### config.mk
export PLATFORM = ihp-sg13g2
export DESIGN_NAME = fifo4_rr_arbiter_flat
export DESIGN_NICKNAME = d
export VERILOG_FILES = /design/src/rtl/fifo4_rr_arbiter_if.sv /design/src/rtl/fifo4_rr_arbiter.sv /design/src/flat_wrapper.sv
export SDC_FILE = /design/constraint.sdc
export NUM_CORES = 1
export LEC_CHECK = 0
export ABC_CLOCK_PERIOD_IN_PS = 2150
export BUFFER_PORTS_ARGS = -buffer_cell sg13g2_buf_2
export CAP_MARGIN = 20
export CORE_UTILIZATION = 25
export CTS_CLUSTER_DIAMETER = 30
export DETAILED_ROUTE_END_ITERATION = 8
export GPL_ROUTABILITY_DRIVEN = 1
export PLACE_DENSITY = 0.52
export SYNTH_ARGS = -nofsm -noshare
export SYNTH_HDL_FRONTEND = slang
export SYNTH_SLANG_ARGS = --single-unit
### constraint.sdc
create_clock -name clk -period 2.15 [get_ports clk]
set_clock_uncertainty 0.2 [all_clocks]
set_input_delay 0.3225 -clock clk [delete_from_list [all_inputs] [get_ports clk]]
set_output_delay 0.3225 -clock clk [all_outputs]
set_load 0.01 [all_outputs]
### src/rtl/fifo4_rr_arbiter_if.sv
// Handshake bundle for the two-writer, one-reader FIFO controller:
// two producer request/grant/data groups, the consumer read port and status.
interface fifo4_rr_arbiter_if #(
    parameter int DW    = 8,
    parameter int DEPTH = 4
);
    localparam int PW = $clog2(DEPTH);

    logic          req0;
    logic [DW-1:0] data0;
    logic          gnt0;
    logic          req1;
    logic [DW-1:0] data1;
    logic          gnt1;
    logic          rd_en;
    logic [DW-1:0] rd_data;
    logic          rd_valid;
    logic [PW:0]   count;
    logic          full;
    logic          empty;
    logic          err;

    // Driver side: producers and consumer
    modport master (
        output req0, data0, req1, data1, rd_en,
        input  gnt0, gnt1, rd_data, rd_valid, count, full, empty, err
    );

    // Controller side
    modport slave (
        input  req0, data0, req1, data1, rd_en,
        output gnt0, gnt1, rd_data, rd_valid, count, full, empty, err
    );
endinterface

### src/rtl/fifo4_rr_arbiter.sv
// Two-writer, one-reader FIFO controller. A round-robin arbiter shares the
// single write port between producer 0 and producer 1; the consumer drains
// through a registered read port. Grants are combinational so a producer
// sees in the same cycle that its word is taken at the coming edge.
module fifo4_rr_arbiter #(
    parameter int DW    = 8,
    parameter int DEPTH = 4
) (
    input  logic                 clk,
    input  logic                 reset,
    fifo4_rr_arbiter_if.slave    bus
);
    localparam int PW = $clog2(DEPTH);
    localparam logic [PW:0] FULL_CNT = (PW+1)'(DEPTH);

    // Arbiter state: index of the most recent winner
    typedef enum logic {
        LAST0 = 1'b0,
        LAST1 = 1'b1
    } last_t;

    last_t         last_q, last_d;
    logic [DW-1:0] mem_q [DEPTH];
    logic [PW-1:0] wr_ptr_q, wr_ptr_d;
    logic [PW-1:0] rd_ptr_q, rd_ptr_d;
    logic [PW:0]   count_q, count_d;
    logic [DW-1:0] rd_data_q, rd_data_d;
    logic          rd_valid_q, rd_valid_d;
    logic          err_q, err_d;

    logic          gnt0_s, gnt1_s;
    logic          wr_en_s;
    logic          rd_fire_s;
    logic [DW-1:0] wr_data_s;
    logic          full_s, empty_s;

    assign full_s    = (count_q == FULL_CNT);
    assign empty_s   = (count_q == '0);
    assign wr_en_s   = gnt0_s | gnt1_s;
    assign rd_fire_s = bus.rd_en & ~empty_s & ~reset;

    // Round-robin grant: no grant during reset or while full; a tie goes
    // to the producer that did not win last time
    always_comb begin
        gnt0_s = 1'b0;
        gnt1_s = 1'b0;
        if (reset || full_s) begin
            gnt0_s = 1'b0;
            gnt1_s = 1'b0;
        end else if (bus.req0 && bus.req1) begin
            if (last_q == LAST1) begin
                gnt0_s = 1'b1;
            end else begin
                gnt1_s = 1'b1;
            end
        end else if (bus.req0) begin
            gnt0_s = 1'b1;
        end else if (bus.req1) begin
            gnt1_s = 1'b1;
        end else begin
            gnt0_s = 1'b0;
            gnt1_s = 1'b0;
        end
    end

    // Select the winning producer's word for the write port
    always_comb begin
        wr_data_s = bus.data0;
        if (gnt1_s) begin
            wr_data_s = bus.data1;
        end else begin
            wr_data_s = bus.data0;
        end
    end

    // Next-state for arbiter, pointers, occupancy and the read port
    always_comb begin
        last_d     = last_q;
        wr_ptr_d   = wr_ptr_q;
        rd_ptr_d   = rd_ptr_q;
        count_d    = count_q;
        rd_data_d  = rd_data_q;
        rd_valid_d = 1'b0;
        err_d      = 1'b0;

        if (gnt0_s) begin
            last_d = LAST0;
        end else if (gnt1_s) begin
            last_d = LAST1;
        end else begin
            last_d = last_q;
        end

        if (wr_en_s) begin
            wr_ptr_d = wr_ptr_q + PW'(1);
        end else begin
            wr_ptr_d = wr_ptr_q;
        end

        if (rd_fire_s) begin
            rd_ptr_d   = rd_ptr_q + PW'(1);
            rd_data_d  = mem_q[rd_ptr_q];
            rd_valid_d = 1'b1;
        end else begin
            rd_ptr_d   = rd_ptr_q;
            rd_data_d  = rd_data_q;
            rd_valid_d = 1'b0;
        end

        // Underflow flag: a pop request that finds the FIFO empty
        if (bus.rd_en && empty_s) begin
            err_d = 1'b1;
        end else begin
            err_d = 1'b0;
        end

        // Simultaneous write and pop leave occupancy unchanged
        case ({wr_en_s, rd_fire_s})
            2'b10:   count_d = count_q + (PW+1)'(1);
            2'b01:   count_d = count_q - (PW+1)'(1);
            default: count_d = count_q;
        endcase
    end

    // State registers with synchronous reset; reset suppresses all activity
    always_ff @(posedge clk) begin
        if (reset) begin
            last_q     <= LAST1;
            wr_ptr_q   <= '0;
            rd_ptr_q   <= '0;
            count_q    <= '0;
            rd_data_q  <= '0;
            rd_valid_q <= 1'b0;
            err_q      <= 1'b0;
        end else begin
            last_q     <= last_d;
            wr_ptr_q   <= wr_ptr_d;
            rd_ptr_q   <= rd_ptr_d;
            count_q    <= count_d;
            rd_data_q  <= rd_data_d;
            rd_valid_q <= rd_valid_d;
            err_q      <= err_d;
        end
    end

    // Storage array; contents are deliberately left untouched by reset
    always_ff @(posedge clk) begin
        if (wr_en_s) begin
            mem_q[wr_ptr_q] <= wr_data_s;
        end
    end

    assign bus.gnt0     = gnt0_s;
    assign bus.gnt1     = gnt1_s;
    assign bus.rd_data  = rd_data_q;
    assign bus.rd_valid = rd_valid_q;
    assign bus.count    = count_q;
    assign bus.full     = full_s;
    assign bus.empty    = empty_s;
    assign bus.err      = err_q;
endmodule

### src/flat_wrapper.sv
// flat-port wrapper written by rule: the top's interface ports become plain ports
module fifo4_rr_arbiter_flat 
#(
    parameter int DW    = 8,
    parameter int DEPTH = 4
)
  (clk, reset, bus_req0, bus_data0, bus_req1, bus_data1, bus_rd_en, bus_gnt0, bus_gnt1, bus_rd_data, bus_rd_valid, bus_count, bus_full, bus_empty, bus_err);
  fifo4_rr_arbiter_if #(.DW(DW), .DEPTH(DEPTH)) bus_i ();
  input  logic clk;
  input  logic reset;
  input wire logic [$bits(bus_i.req0)-1:0] bus_req0;
  input wire logic [$bits(bus_i.data0)-1:0] bus_data0;
  input wire logic [$bits(bus_i.req1)-1:0] bus_req1;
  input wire logic [$bits(bus_i.data1)-1:0] bus_data1;
  input wire logic [$bits(bus_i.rd_en)-1:0] bus_rd_en;
  output wire logic [$bits(bus_i.gnt0)-1:0] bus_gnt0;
  output wire logic [$bits(bus_i.gnt1)-1:0] bus_gnt1;
  output wire logic [$bits(bus_i.rd_data)-1:0] bus_rd_data;
  output wire logic [$bits(bus_i.rd_valid)-1:0] bus_rd_valid;
  output wire logic [$bits(bus_i.count)-1:0] bus_count;
  output wire logic [$bits(bus_i.full)-1:0] bus_full;
  output wire logic [$bits(bus_i.empty)-1:0] bus_empty;
  output wire logic [$bits(bus_i.err)-1:0] bus_err;
  assign bus_i.req0 = bus_req0;
  assign bus_i.data0 = bus_data0;
  assign bus_i.req1 = bus_req1;
  assign bus_i.data1 = bus_data1;
  assign bus_i.rd_en = bus_rd_en;
  assign bus_gnt0 = bus_i.gnt0;
  assign bus_gnt1 = bus_i.gnt1;
  assign bus_rd_data = bus_i.rd_data;
  assign bus_rd_valid = bus_i.rd_valid;
  assign bus_count = bus_i.count;
  assign bus_full = bus_i.full;
  assign bus_empty = bus_i.empty;
  assign bus_err = bus_i.err;
  fifo4_rr_arbiter #(.DW(DW), .DEPTH(DEPTH)) u_core (.clk(clk), .reset(reset), .bus(bus_i));
endmodule
==> results of run 1 <==
## final timing paths
path	from	endpoint	slack (ns)	cells after the start
setup / recovery	u_core.bus.count[0]	bus_gnt1	0.28	4
hold / removal	bus_rd_en	u_core.bus.err	0.07	3
setup reg to reg	u_core.bus.count[0]	u_core.mem_q[2][1]	0.47	5
hold reg to reg	u_core.bus.rd_data[4]	u_core.bus.rd_data[4]	0.11	2
## stage by stage
step / worst slack (ns) / util, % / power [W] / instances / area, sq um
6_report: 0.283 / 30.7 / 0.00232 / 291 / 5150
2_1_floorplan: 0.865 / - / 0.00186 / 235 / 4650
4_1_cts: 0.203 / 30.7 / 0.00234 / 291 / 5150
5_1_grt: 0.0979 / 30.7 / 0.00242 / 291 / 5150
3_3_place_gp: 0.320 / 29.7 / 0.00196 / 276 / 4980
3_5_place_dp: 0.346 / 29.7 / 0.00196 / 276 / 4980
## registers in the layout, indices dropped and copies added (netlist names)
register,cells
u_core.mem_q,32
u_core.last_q,1
u_core.rd_ptr_q,2
u_core.bus.rd_data,8
u_core.bus.rd_valid,1
u_core.wr_ptr_q,2
u_core.bus.err,1
u_core.bus.count,3
## critical path: stages (launching register included)
cell      delay, ns
dfrbpq_1       0.27
nor2_2         0.09
a221oi_1       0.30
buf_1          0.29
buf_2          0.15
## logic make-up after synthesis
family,after synthesis,synth area share (%)
flops,50,57.0
mux,49,24.4
simple gates,45,8.99
buf+inv,19,3.88
compound gates,18,4.22
xor+xnor,4,1.35
other cells,1,0.169
## metal layers
| layer | part of all wire (%) | up-vias | GRT usage [%] |
|---|---|---|---|
| Metal5 | 0 | - | 0 |
| Metal4 | 0.41 | 0 | 0 |
| Metal3 | 49 | 4 | 6.59 |
| Metal2 | 51 | 671 | 8.84 |
| Metal1 | - | 852 | - |
## cell type report
cell class                      instances  area (sq um)  share of cell area, %
Clock inverter                          6          32.7                  0.635
Multi-Input combinational cell        116          1670                   32.5
Timing Repair Buffer                   52           452                   8.78
Inverter                                8          43.5                  0.846
Sequential cell                        50          2450                   47.6
Clock buffer                            9           131                   2.54
Tie cell                               50           363                   7.05
## cells in the mapped netlist (2+ instances only)
library cell,n,area share [%]
mux4_1,8,7.1
buf_2,4,0.84
dfrbpq_1,50,57
buf_4,5,1.7
nor2_2,2,0.51
nand3_1,5,1.1
nor3_1,2,0.42
nor2_1,9,1.5
a21o_1,2,0.59
nand2_1,11,1.9
mux2_1,41,17
xnor2_1,3,1.0
inv_1,8,1.0
a221oi_1,2,0.68
a21oi_1,4,0.84
o21ai_1,10,2.1
nand2b_1,11,2.3
buf_1,2,0.34
## power by group through the flow
stage | registers [W] | clock network (W) | logic, W
after global routing | 0.00165 | 0.000428 | 0.000352
after detailed placement | 0.00165 | 0 | 0.000318
after global placement | 0.00165 | 0 | 0.000315
after CTS | 0.00163 | 0.000386 | 0.000321
after floorplan | 0.00162 | 0 | 0.000239
final | 0.00163 | 0.000375 | 0.000315
==> key figures, run 1 <==
Run status
  – Outcome: complete, no violations

Routing
  – Iteration-0 DRC Markers: 58
  – DR vias: between 1.5k and 2k
  – Metal3 WL: roughly 3600 um
  – Routed length on Metal2: between 3000 and 4000 um
  – WL/cell: between 20 and 25 um
  – Via/cell ratio: roughly 5.2
  – Drt first pass iters: 4
  – Final wirelength: slightly above 7000 um
  – DR WL Metal4: 30 um
  – Routed Antenna Nets: 0
  – DRC errors left: 0

Layout
  – Final #Nets: about 310
  – Share of layout cells above drive strength 1: between 15 and 20%
  – Antenna Diode Count: 0
  – Area growth from synthesis to layout: 19.7%
  – Most frequent cells in the layout: dfrbpq_1, tiehi, mux2_1, buf_2
  – Fillers: 1091

Clocking
  – CTS tree: built
  – Worst-path clk slew: ~0.050 ns
  – Clock Tree Buf Depth: 2
  – Worst-Skew Late Latency: 0.24 ns
  – Htree depth: 3
  – Total CTS buffers: 9
  – CTS root buf: buf_4
  – Sink Count: 50
  – Cts repair resizes: 0
  – Total setup buffers inserted after CTS: 0
  – Hold buffer count at cts: 0

Timing
  – Relative slew slack: between 80 and 90%
  – Worst Tran Pin Value: 0.428 ns
  – RSZ-0062 raised after global routing: false
  – Max-fanout violation count: 0
  – Final setup vio count: 0
  – Final hold slack: roughly 0.073 ns
  – Setup_tns: 0 ns
  – Final Hold Viols: 0
  – Achievable Freq: 0.536 GHz
  – Fin crit period: 1.87 ns
  – Period utilization: 86.8%
  – Final Max Slew Viols: 0

Floorplan
  – Die Ht: 166 um
  – Starting Density: 25.6%
  – I/O pins: 38
  – Die ar.: ~28000 sq um
  – Die width: 166 um
  – Core Region: 16800 sq um
  – FP Rows: 34
  – Well-tap cell count: 0

Worst setup path
  – WS Path Type: reg -> out
  – Required @ worst endpoint: around 1.6 ns
  – Crit. End Element: primary output
  – Startpoint Class: register
  – Worst-path maximum fanout: 7
  – CP Data Arrival Time: around 1.3 ns

Power and ir drop
  – Switching Power: 0.000407 W
  – PD cells: roughly 450 nW/um^2
  – Flop pwr share: 70.2%
  – Leak Pwr: between 700 and 800 nW
  – Internal power: 0.00191 W
  – Comb pwr share: between 10% and 20%
  – Worst vdd ir: 0.00192 V
  – Sw frac: between 15 and 20%
  – Clk network pwr share: between 10% and 20%

Global routing
  – Total track usage: between 3 and 4%
  – Initial antenna violation count: 0
  – First-pass GRT wire length: between 10000 and 15000 um
  – Vias in the first global route: ~1.8k
  – Largest net degree at the start of global routing: 9
  – Grt ovf: 0

Synthesis
  – Top FF cell, synth: dfrbpq_1
  – Synthesized area per cell: around 23 sq um
  – Seq/Total Area, Yosys: 57.0%
  – Mapped Area: 4300 sq um
  – Warnings, synthesis: 1
  – Synth unique cells: 25
  – #FFs+latches synth: 50
  – Mapped Cells: ~190

Job
  – Max-Cap Viols: 0

Worst hold path
  – Hold WC Path Type: in -> reg

Place
  – Final Wtd Congestion: between 0.4 and 0.5
  – Half-perimeter wire length after placement: between 5000 and 6000 um
  – # port buffers: 37
(Power assumes the default switching activity.)
==> inputs of run 2 (changes only) <==
--- a/config.mk
+++ b/config.mk
@@ -5,14 +5,16 @@
 export SDC_FILE = /design/constraint.sdc
 export NUM_CORES = 1
 export LEC_CHECK = 0
-export ABC_CLOCK_PERIOD_IN_PS = 2150
+export ABC_CLOCK_PERIOD_IN_PS = 2200
 export BUFFER_PORTS_ARGS = -buffer_cell sg13g2_buf_2
 export CAP_MARGIN = 20
+export CELL_PAD_IN_SITES_DETAIL_PLACEMENT = 2
+export CELL_PAD_IN_SITES_GLOBAL_PLACEMENT = 2
 export CORE_UTILIZATION = 25
 export CTS_CLUSTER_DIAMETER = 30
 export DETAILED_ROUTE_END_ITERATION = 8
 export GPL_ROUTABILITY_DRIVEN = 1
-export PLACE_DENSITY = 0.52
+export PLACE_DENSITY = 0.63
 export SYNTH_ARGS = -nofsm -noshare
 export SYNTH_HDL_FRONTEND = slang
 export SYNTH_SLANG_ARGS = --single-unit
==> constraint.sdc (replaced) <==
create_clock -name clk -period 2.2 [get_ports clk]
set_clock_uncertainty 0.2 [all_clocks]
set_input_delay 0.33 -clock clk [delete_from_list [all_inputs] [get_ports clk]]
set_output_delay 0.33 -clock clk [all_outputs]
set_load 0.01 [all_outputs]
==> run 2 against run 1 <==
  * Design area hardly changed
  * Flip-flop and latch count unchanged
  * Clock power fell by 1%
  * Cell count is the same
  * Sequential share of layout area about the same
  * Wire length rose by 15%
  * Sequential power decreased by 2%
  * Worst hold slack lost 0.0061 ns
  * Largest cell class unchanged
  * Critical endpoint unchanged
==> key figures, run 2 (synthesis gave the netlist of run 1 again) <==
Run status
  – Outcome: complete, no violations

Global routing
  – Grt ovf: 0
  – First-pass GRT wire length: 12900 um
  – Vias in the first global route: 1799
  – GR Layer Usage Metal3: under 10%
  – Total track usage: 4.35%
  – GRT Metal4 Usage: 0%
  – Routing usage on Metal2: a little over a tenth
  – Initial antenna violation count: 0
  – Largest net degree at the start of global routing: 9
  – GRT Max-Usage Layer: Metal2

Power and ir drop
  – Comb pwr share: between 10 and 15%
  – PD cells: approximately 440 nW/um^2
  – Clk network pwr share: between 10% and 20%
  – Switching Power: a little over 0.0004 W
  – Final total power: roughly 0.0023 W
  – Worst vdd ir: approximately 0.0043 V
  – Leak Pwr: 740 nW
  – Internal power: ~0.0019 W
  – Sw frac: 17.8%
  – Flop pwr share: ~70%

Floorplan
  – Well-tap cell count: 0
  – Core Region: 16800 sq um
  – Starting Density: between 20% and 30%
  – Die ar.: 27600 sq um
  – FP Rows: 34
  – Die Ht: between 150 and 200 um
  – I/O pins: 38
  – Die width: 166 um

Routing
  – DRC errors left: 0
  – DR WL Metal4: 8 um
  – Final wirelength: 8330 um
  – DR vias: roughly 1.5k
  – Via/cell ratio: 5.30
  – Routed Antenna Nets: 0
  – Drt first pass iters: 4
  – Iteration-0 DRC Markers: 68
  – WL/cell: 28.6 um
  – Metal3 WL: between 3000 and 4000 um
  – Routed length on Metal2: 4380 um

Worst setup path
  – CP peak stage delay: approximately 0.3 ns
  – CP Buf/Inv Count: 2
  – Delay-heaviest family, CP: buffers and inverters
  – CP max stage cell: a221oi_1
  – Worst R2R Setup Slack: roughly 0.5 ns
  – WS Path Type: reg -> out
  – Required @ worst endpoint: 1.67 ns
  – Worst-path maximum fanout: 8
  – CP Data Arrival Time: 1.35 ns
  – Worst Setup SP: u_core.bus.count[1]
  – Startpoint Class: register
  – Critical-path cell list: nor2_2 -> a221oi_1 -> buf_1 -> buf_2
  – Crit. End Element: primary output
  – Reg-to-reg critical path startpoint: u_core.bus.count[1]

Layout
  – Fillers: roughly 1.2k
  – Top reg by flops: u_core.mem_q
  – Multi-input combinational cell area: around 1700 sq um
  – Most frequent cells in the layout: dfrbpq_1, tiehi, mux2_1, buf_2, inv_1
  – Fin util: a little under a third
  – Final #Nets: a little over 300
  – Share of layout cells above drive strength 1: ~18%
  – Antenna Diode Count: 0
  – Area growth from synthesis to layout: 19.6%
  – Design area: approximately 5000 sq um
  – Sequential cell area: between 2000 and 2500 sq um
  – Largest register FFs: 32

Timing
  – Period utilization: between 80% and 90%
  – Fin crit period: approximately 1.9 ns
  – Setup_tns: 0 ns
  – Achievable Freq: roughly 0.53 GHz
  – Final Max Slew Viols: 0
  – Final hold slack: ~0.067 ns
  – Max-fanout violation count: 0
  – Final setup vio count: 0
  – Worst Tran Pin Value: 0.368 ns
  – Relative slew slack: 85.3%
  – RSZ-0062 raised after global routing: false
  – Final Hold Viols: 0

Clocking
  – Total setup buffers inserted after CTS: 0
  – Sink Count: 50
  – Htree depth: 3
  – CTS root buf: buf_4
  – Total CTS buffers: 9
  – Cts repair resizes: 0
  – Clock Tree Buf Depth: 2
  – Worst-path clk slew: 0.05 ns
  – CTS tree: built
  – Worst-Skew Late Latency: between 0.2 and 0.25 ns
  – Hold buffer count at cts: 0

Place
  – Post-DP Area: between 4000 and 5000 sq um
  – Half-perimeter wire length after placement: approximately 6400 um
  – # port buffers: 37
  – Final Wtd Congestion: between 0.5 and 0.6

Worst hold path
  – Hold WC Path Type: in -> reg
  – Worst Hold Launch: reset

Job
  – Max-Cap Viols: 0
[run 2: cell count changes in the layout (fill, tap and decap cells not counted)]
cell   before  now
buf_1      14   13
buf_2      37   39
buf_4      10    9
[run 2: per-stage QoR]
| step | worst slack (ns) | cells |
|---|---|---|
| 5_1_grt | 0.109 | 291 |
| 3_3_place_gp | 0.386 | 276 |
| 2_1_floorplan | 0.908 | 235 |
| 4_1_cts | 0.242 | 291 |
| 6_report | 0.317 | 291 |
| 3_5_place_dp | 0.363 | 276 |
[run 2: final timing paths]
kind / cells past startpoint / to
min: 2 / u_core.bus.count[1]
max reg2reg: 5 / u_core.mem_q[3][0]
max: 4 / bus_gnt1
min reg2reg: 2 / u_core.bus.rd_data[7]
[run 2: layout make-up]
class | instances | share of cell area [%]
tie | 50 | 7.06
multi-input combinational | 116 | 32.6
clock buffer | 9 | 2.54
timing repair buffer | 52 | 8.72
clock inverter | 6 | 0.635
inverter | 8 | 0.847
sequential | 50 | 47.6
[run 2: metal layers]
metal / up-vias / share of wire, %
Metal1: 856 / -
Metal5: - / 0
Metal4: 0 / 0.096
Metal2: 685 / 53
Metal3: 2 / 47
[run 2: worst reg2reg max path: stages, from the launching register on]
cell and delay, ns:
dfrbpq_1 0.27, nor2_2 0.09, a221oi_1 0.33, nand3_1 0.35
buf_2 0.20, mux2_1 0.14
[run 2: power by group through the flow]
| stage | sequential [W] | combinational (W) | clock [W] |
|---|---|---|---|
| finish | 0.00159 | 0.000309 | 0.000370 |
| global route | 0.00161 | 0.000346 | 0.000423 |
| floorplan | 0.00159 | 0.000233 | 0 |
| detailed placement | 0.00161 | 0.000312 | 0 |
| CTS | 0.00159 | 0.000315 | 0.000388 |
| global placement | 0.00161 | 0.000307 | 0 |
==> inputs of run 3 (changes only) <==
--- a/config.mk
+++ b/config.mk
@@ -5,6 +5,7 @@
 export SDC_FILE = /design/constraint.sdc
 export NUM_CORES = 1
 export LEC_CHECK = 0
+export ABC_AREA = 1
 export ABC_CLOCK_PERIOD_IN_PS = 2200
 export BUFFER_PORTS_ARGS = -buffer_cell sg13g2_buf_2
 export CAP_MARGIN = 20
@@ -14,7 +15,7 @@
 export CTS_CLUSTER_DIAMETER = 30
 export DETAILED_ROUTE_END_ITERATION = 8
 export GPL_ROUTABILITY_DRIVEN = 1
-export PLACE_DENSITY = 0.63
+export PLACE_DENSITY = 0.67
 export SYNTH_ARGS = -nofsm -noshare
 export SYNTH_HDL_FRONTEND = slang
 export SYNTH_SLANG_ARGS = --single-unit
==> run 3 against run 2 <==
  * Combinational power rose by 34%
  * Clock power about the same
  * Clock-buffer cell count stayed put
  * Critical path type is now reg -> reg
==> key figures, run 3 <==
Clocking
  – Clock Tree Buf Depth: 2
  – CTS tree: built
  – Hold buffer count at cts: 0
  – Htree depth: 3
  – Worst-path clk slew: 0.06 ns
  – Total setup buffers inserted after CTS: 0
  – Worst-Skew Late Latency: approximately 0.24 ns
  – Cts repair resizes: 0
  – Sink Count: 50
  – CTS root buf: buf_4
  – Total CTS buffers: 9

Timing
  – PnR worst setup slack: between 0.5 and 0.6 ns
  – Achievable Freq: between 0.6 and 0.7 GHz
  – Period utilization: around three quarters
  – RSZ-0062 raised after global routing: false
  – Setup_tns: 0 ns
  – Final setup vio count: 0
  – Worst Tran Pin Value: 0.312 ns
  – Relative slew slack: between 80% and 90%
  – Final Max Slew Viols: 0
  – Max-fanout violation count: 0
  – Final Hold Viols: 0
  – Fin crit period: roughly 1.6 ns

Job
  – Max-Cap Viols: 0

Worst setup path
  – WS Path Type: reg -> reg
  – Delay-heaviest family, CP: simple AND/OR/NAND/NOR gates
  – Worst R2R Setup Slack: about 0.57 ns
  – CP Data Arrival Time: between 1.5 and 2 ns
  – CP max stage cell: dfrbpq_1
  – CP peak stage delay: roughly 0.23 ns
  – Reg-to-reg critical path startpoint: u_core.bus.count[0]
  – CP Buf/Inv Count: 2
  – R2R depth: 8
  – Reg-to-Reg End: u_core.mem_q[1][1]
  – Worst-path maximum fanout: 8
  – Required @ worst endpoint: about 2.1 ns
  – Startpoint Class: register
  – Crit. End Element: register
  – Critical-path cell list: nor2_2 -> a21oi_2 -> nand2_2 -> buf_1 -> buf_1 -> o21ai_1 -> nand2_1 -> o21ai_1

Synthesis
  – Mux share of post-synthesis cell area: 5.69%
  – Synthesized area per cell: 16.0 sq um
  – Warnings, synthesis: 1
  – Synth unique cells: 22
  – Top post-synthesis cells by count: o21ai_1, dfrbpq_1, nand2_1
  – Top FF cell, synth: dfrbpq_1
  – Most instantiated library cell after synthesis: o21ai_1
  – Compound-Gate Fraction of Synth Area: 14.9%
  – Seq/Total Area, Yosys: a little over half
  – Xor/xnor share of the synthesized area: less than 1%
  – #FFs+latches synth: 50
  – Yosys top cell area share: 54.9%
  – Mapped Cells: 278
  – Synth area leader: dfrbpq_1
  – Top cells by area in the synthesized netlist: dfrbpq_1, o21ai_1, nand2_1
  – Simple-gate share of the synthesized area: 16.0%
  – Main combinational cell family by area after synthesis: simple AND/OR/NAND/NOR gates
  – Mapped Area: 4460 sq um

Worst hold path
  – Worst Hold Launch: bus_rd_en
  – Hold Path Depth: 2
  – Endpoint, Worst Hold: u_core.bus.err
  – Hold WC Path Type: in -> reg

Routing
  – Routed Antenna Nets: 0
  – Iteration-0 DRC Markers: 53
  – DRC errors left: 0
  – WL/cell: ~25 um
  – Final wirelength: roughly 9500 um
  – Drt first pass iters: 4
  – Via/cell ratio: 5.03
  – DR vias: approximately 1.9k

Power and ir drop
  – Worst vdd ir: ~0.0035 V
  – Internal power: approximately 0.0019 W
  – Switching Power: around 0.0005 W
  – Comb pwr share: about 17%
  – Leak Pwr: ~740 nW
  – Sw frac: 21.3%
  – Clk network pwr share: between 15 and 20%
  – Flop pwr share: between 60 and 70%
  – PD cells: 455 nW/um^2

Floorplan
  – Starting Density: between 20% and 30%
  – Die width: 169 um
  – FP Rows: 34
  – Core Region: between 15000 and 20000 sq um
  – I/O pins: 38
  – Die Ht: 169 um
  – Well-tap cell count: 0
  – Die ar.: around 28000 sq um

Layout
  – Area growth from synthesis to layout: 19.0%
  – Share of layout cells above drive strength 1: 15.1%
  – Most frequent cells in the layout: o21ai_1, dfrbpq_1, tiehi, nand2_1, inv_1
  – Top reg by flops: u_core.mem_q
  – Final #Nets: ~400
  – Largest register FFs: 32
  – Antenna Diode Count: 0
  – Fin util: 31.1%
  – Most common cell after layout, fill and taps aside: o21ai_1

Global routing
  – Vias in the first global route: 2268
  – First-pass GRT wire length: 15200 um
  – Total track usage: under 10%
  – Initial antenna violation count: 0
  – Grt ovf: 0
  – Largest net degree at the start of global routing: 9

Place
  – Pre-CTS WS: roughly 0.34 ns
  – # port buffers: 37
  – Final Wtd Congestion: 0.490
  – Half-perimeter wire length after placement: ~7500 um

Run status
  – Outcome: complete, no violations
run 3: changes by cell type in the layout (fill, tap and decap cells not counted), moves of 3 or more:
cell,before,now
buf_1,13,16
inv_1,14,46
o21ai_1,10,58
nand2_2,0,3
a21oi_1,4,12
mux2_1,41,14
nand2_1,11,46
nor2_1,9,16
nand2b_1,11,0
mux4_1,8,0
nand3_1,5,10
run 3: area by class of cell:
cell class                      instances  area (sq um)
Fill cell                            1253         11800
Sequential cell                        50          2450
Multi-Input combinational cell        175          1650
Timing Repair Buffer                   54           461
Tie cell                               50           363
Inverter                               41           225
Clock buffer                            9           131
Clock inverter                          6          32.7
run 3: worst register-to-register path, stage by stage, from the launching register on:
cell	delay [ns]
dfrbpq_1	0.23
nor2_2	0.09
a21oi_2	0.09
nand2_2	0.17
buf_1	0.20
buf_1	0.12
o21ai_1	0.21
nand2_1	0.11
o21ai_1	0.06
run 3: how the worst max path moves through the flow:
| stage | to | cells after the start | slack [ns] | from |
|---|---|---|---|---|
| finish | u_core.mem_q[1][1] | 8 | 0.57 | u_core.bus.count[0] |
| floorplan | u_core.mem_q[0][0] | 5 | 0.87 | bus_req0 |
| global route | u_core.mem_q[1][1] | 8 | 0.35 | u_core.bus.count[0] |
| global placement | u_core.mem_q[1][1] | 9 | 0.43 | bus_req1 |
| detailed placement | u_core.mem_q[1][1] | 9 | 0.34 | bus_req1 |
| CTS | u_core.mem_q[1][1] | 8 | 0.47 | u_core.bus.count[0] |
run 3: routing by layer:
metal | track usage [%] | vias to the layer above | wire length (um)
Metal1 | - | 1097 | -
Metal2 | 12.8 | 837 | 5430
Metal3 | 7.20 | 2 | 4040
Metal4 | 0 | 0 | 8
Metal5 | 0 | - | 0
run 3: cells by family (layout without fill, tap and decap cells):
| family | after synthesis | count (layout) |
|---|---|---|
| AOI/OAI and AO/OA | 72 | 72 |
| xor gates and xnor gates | 1 | 1 |
| buffers and inverters | 52 | 110 |
| DFF | 50 | 50 |
| muxes | 14 | 14 |
| other | 1 | 50 |
| and+or+nand+nor | 88 | 88 |
run 3: metrics by stage:
| stage | hold WS, ns | instance area [sq um] | instances | total power, W |
|---|---|---|---|---|
| finish | 0.0572 | 5310 | 385 | 0.00242 |
| global route | 0.0275 | 5310 | 385 | 0.00256 |
| CTS | 0.0430 | 5310 | 385 | 0.00245 |
| detailed placement | 0.0902 | 5150 | 370 | 0.00208 |
| global placement | 0.0862 | 5150 | 370 | 0.00206 |
| floorplan | 0.0796 | 4820 | 327 | 0.00192 |
run 3: power groups by stage:
stage                     Sequential (W)  Combinational, W  Clock (W)
after floorplan                  0.00164          0.000281          0
after global placement           0.00165          0.000415          0
after detailed placement         0.00165          0.000424          0
after CTS                        0.00163          0.000429   0.000388
after global routing             0.00165          0.000484   0.000424
final                            0.00163          0.000414   0.000371
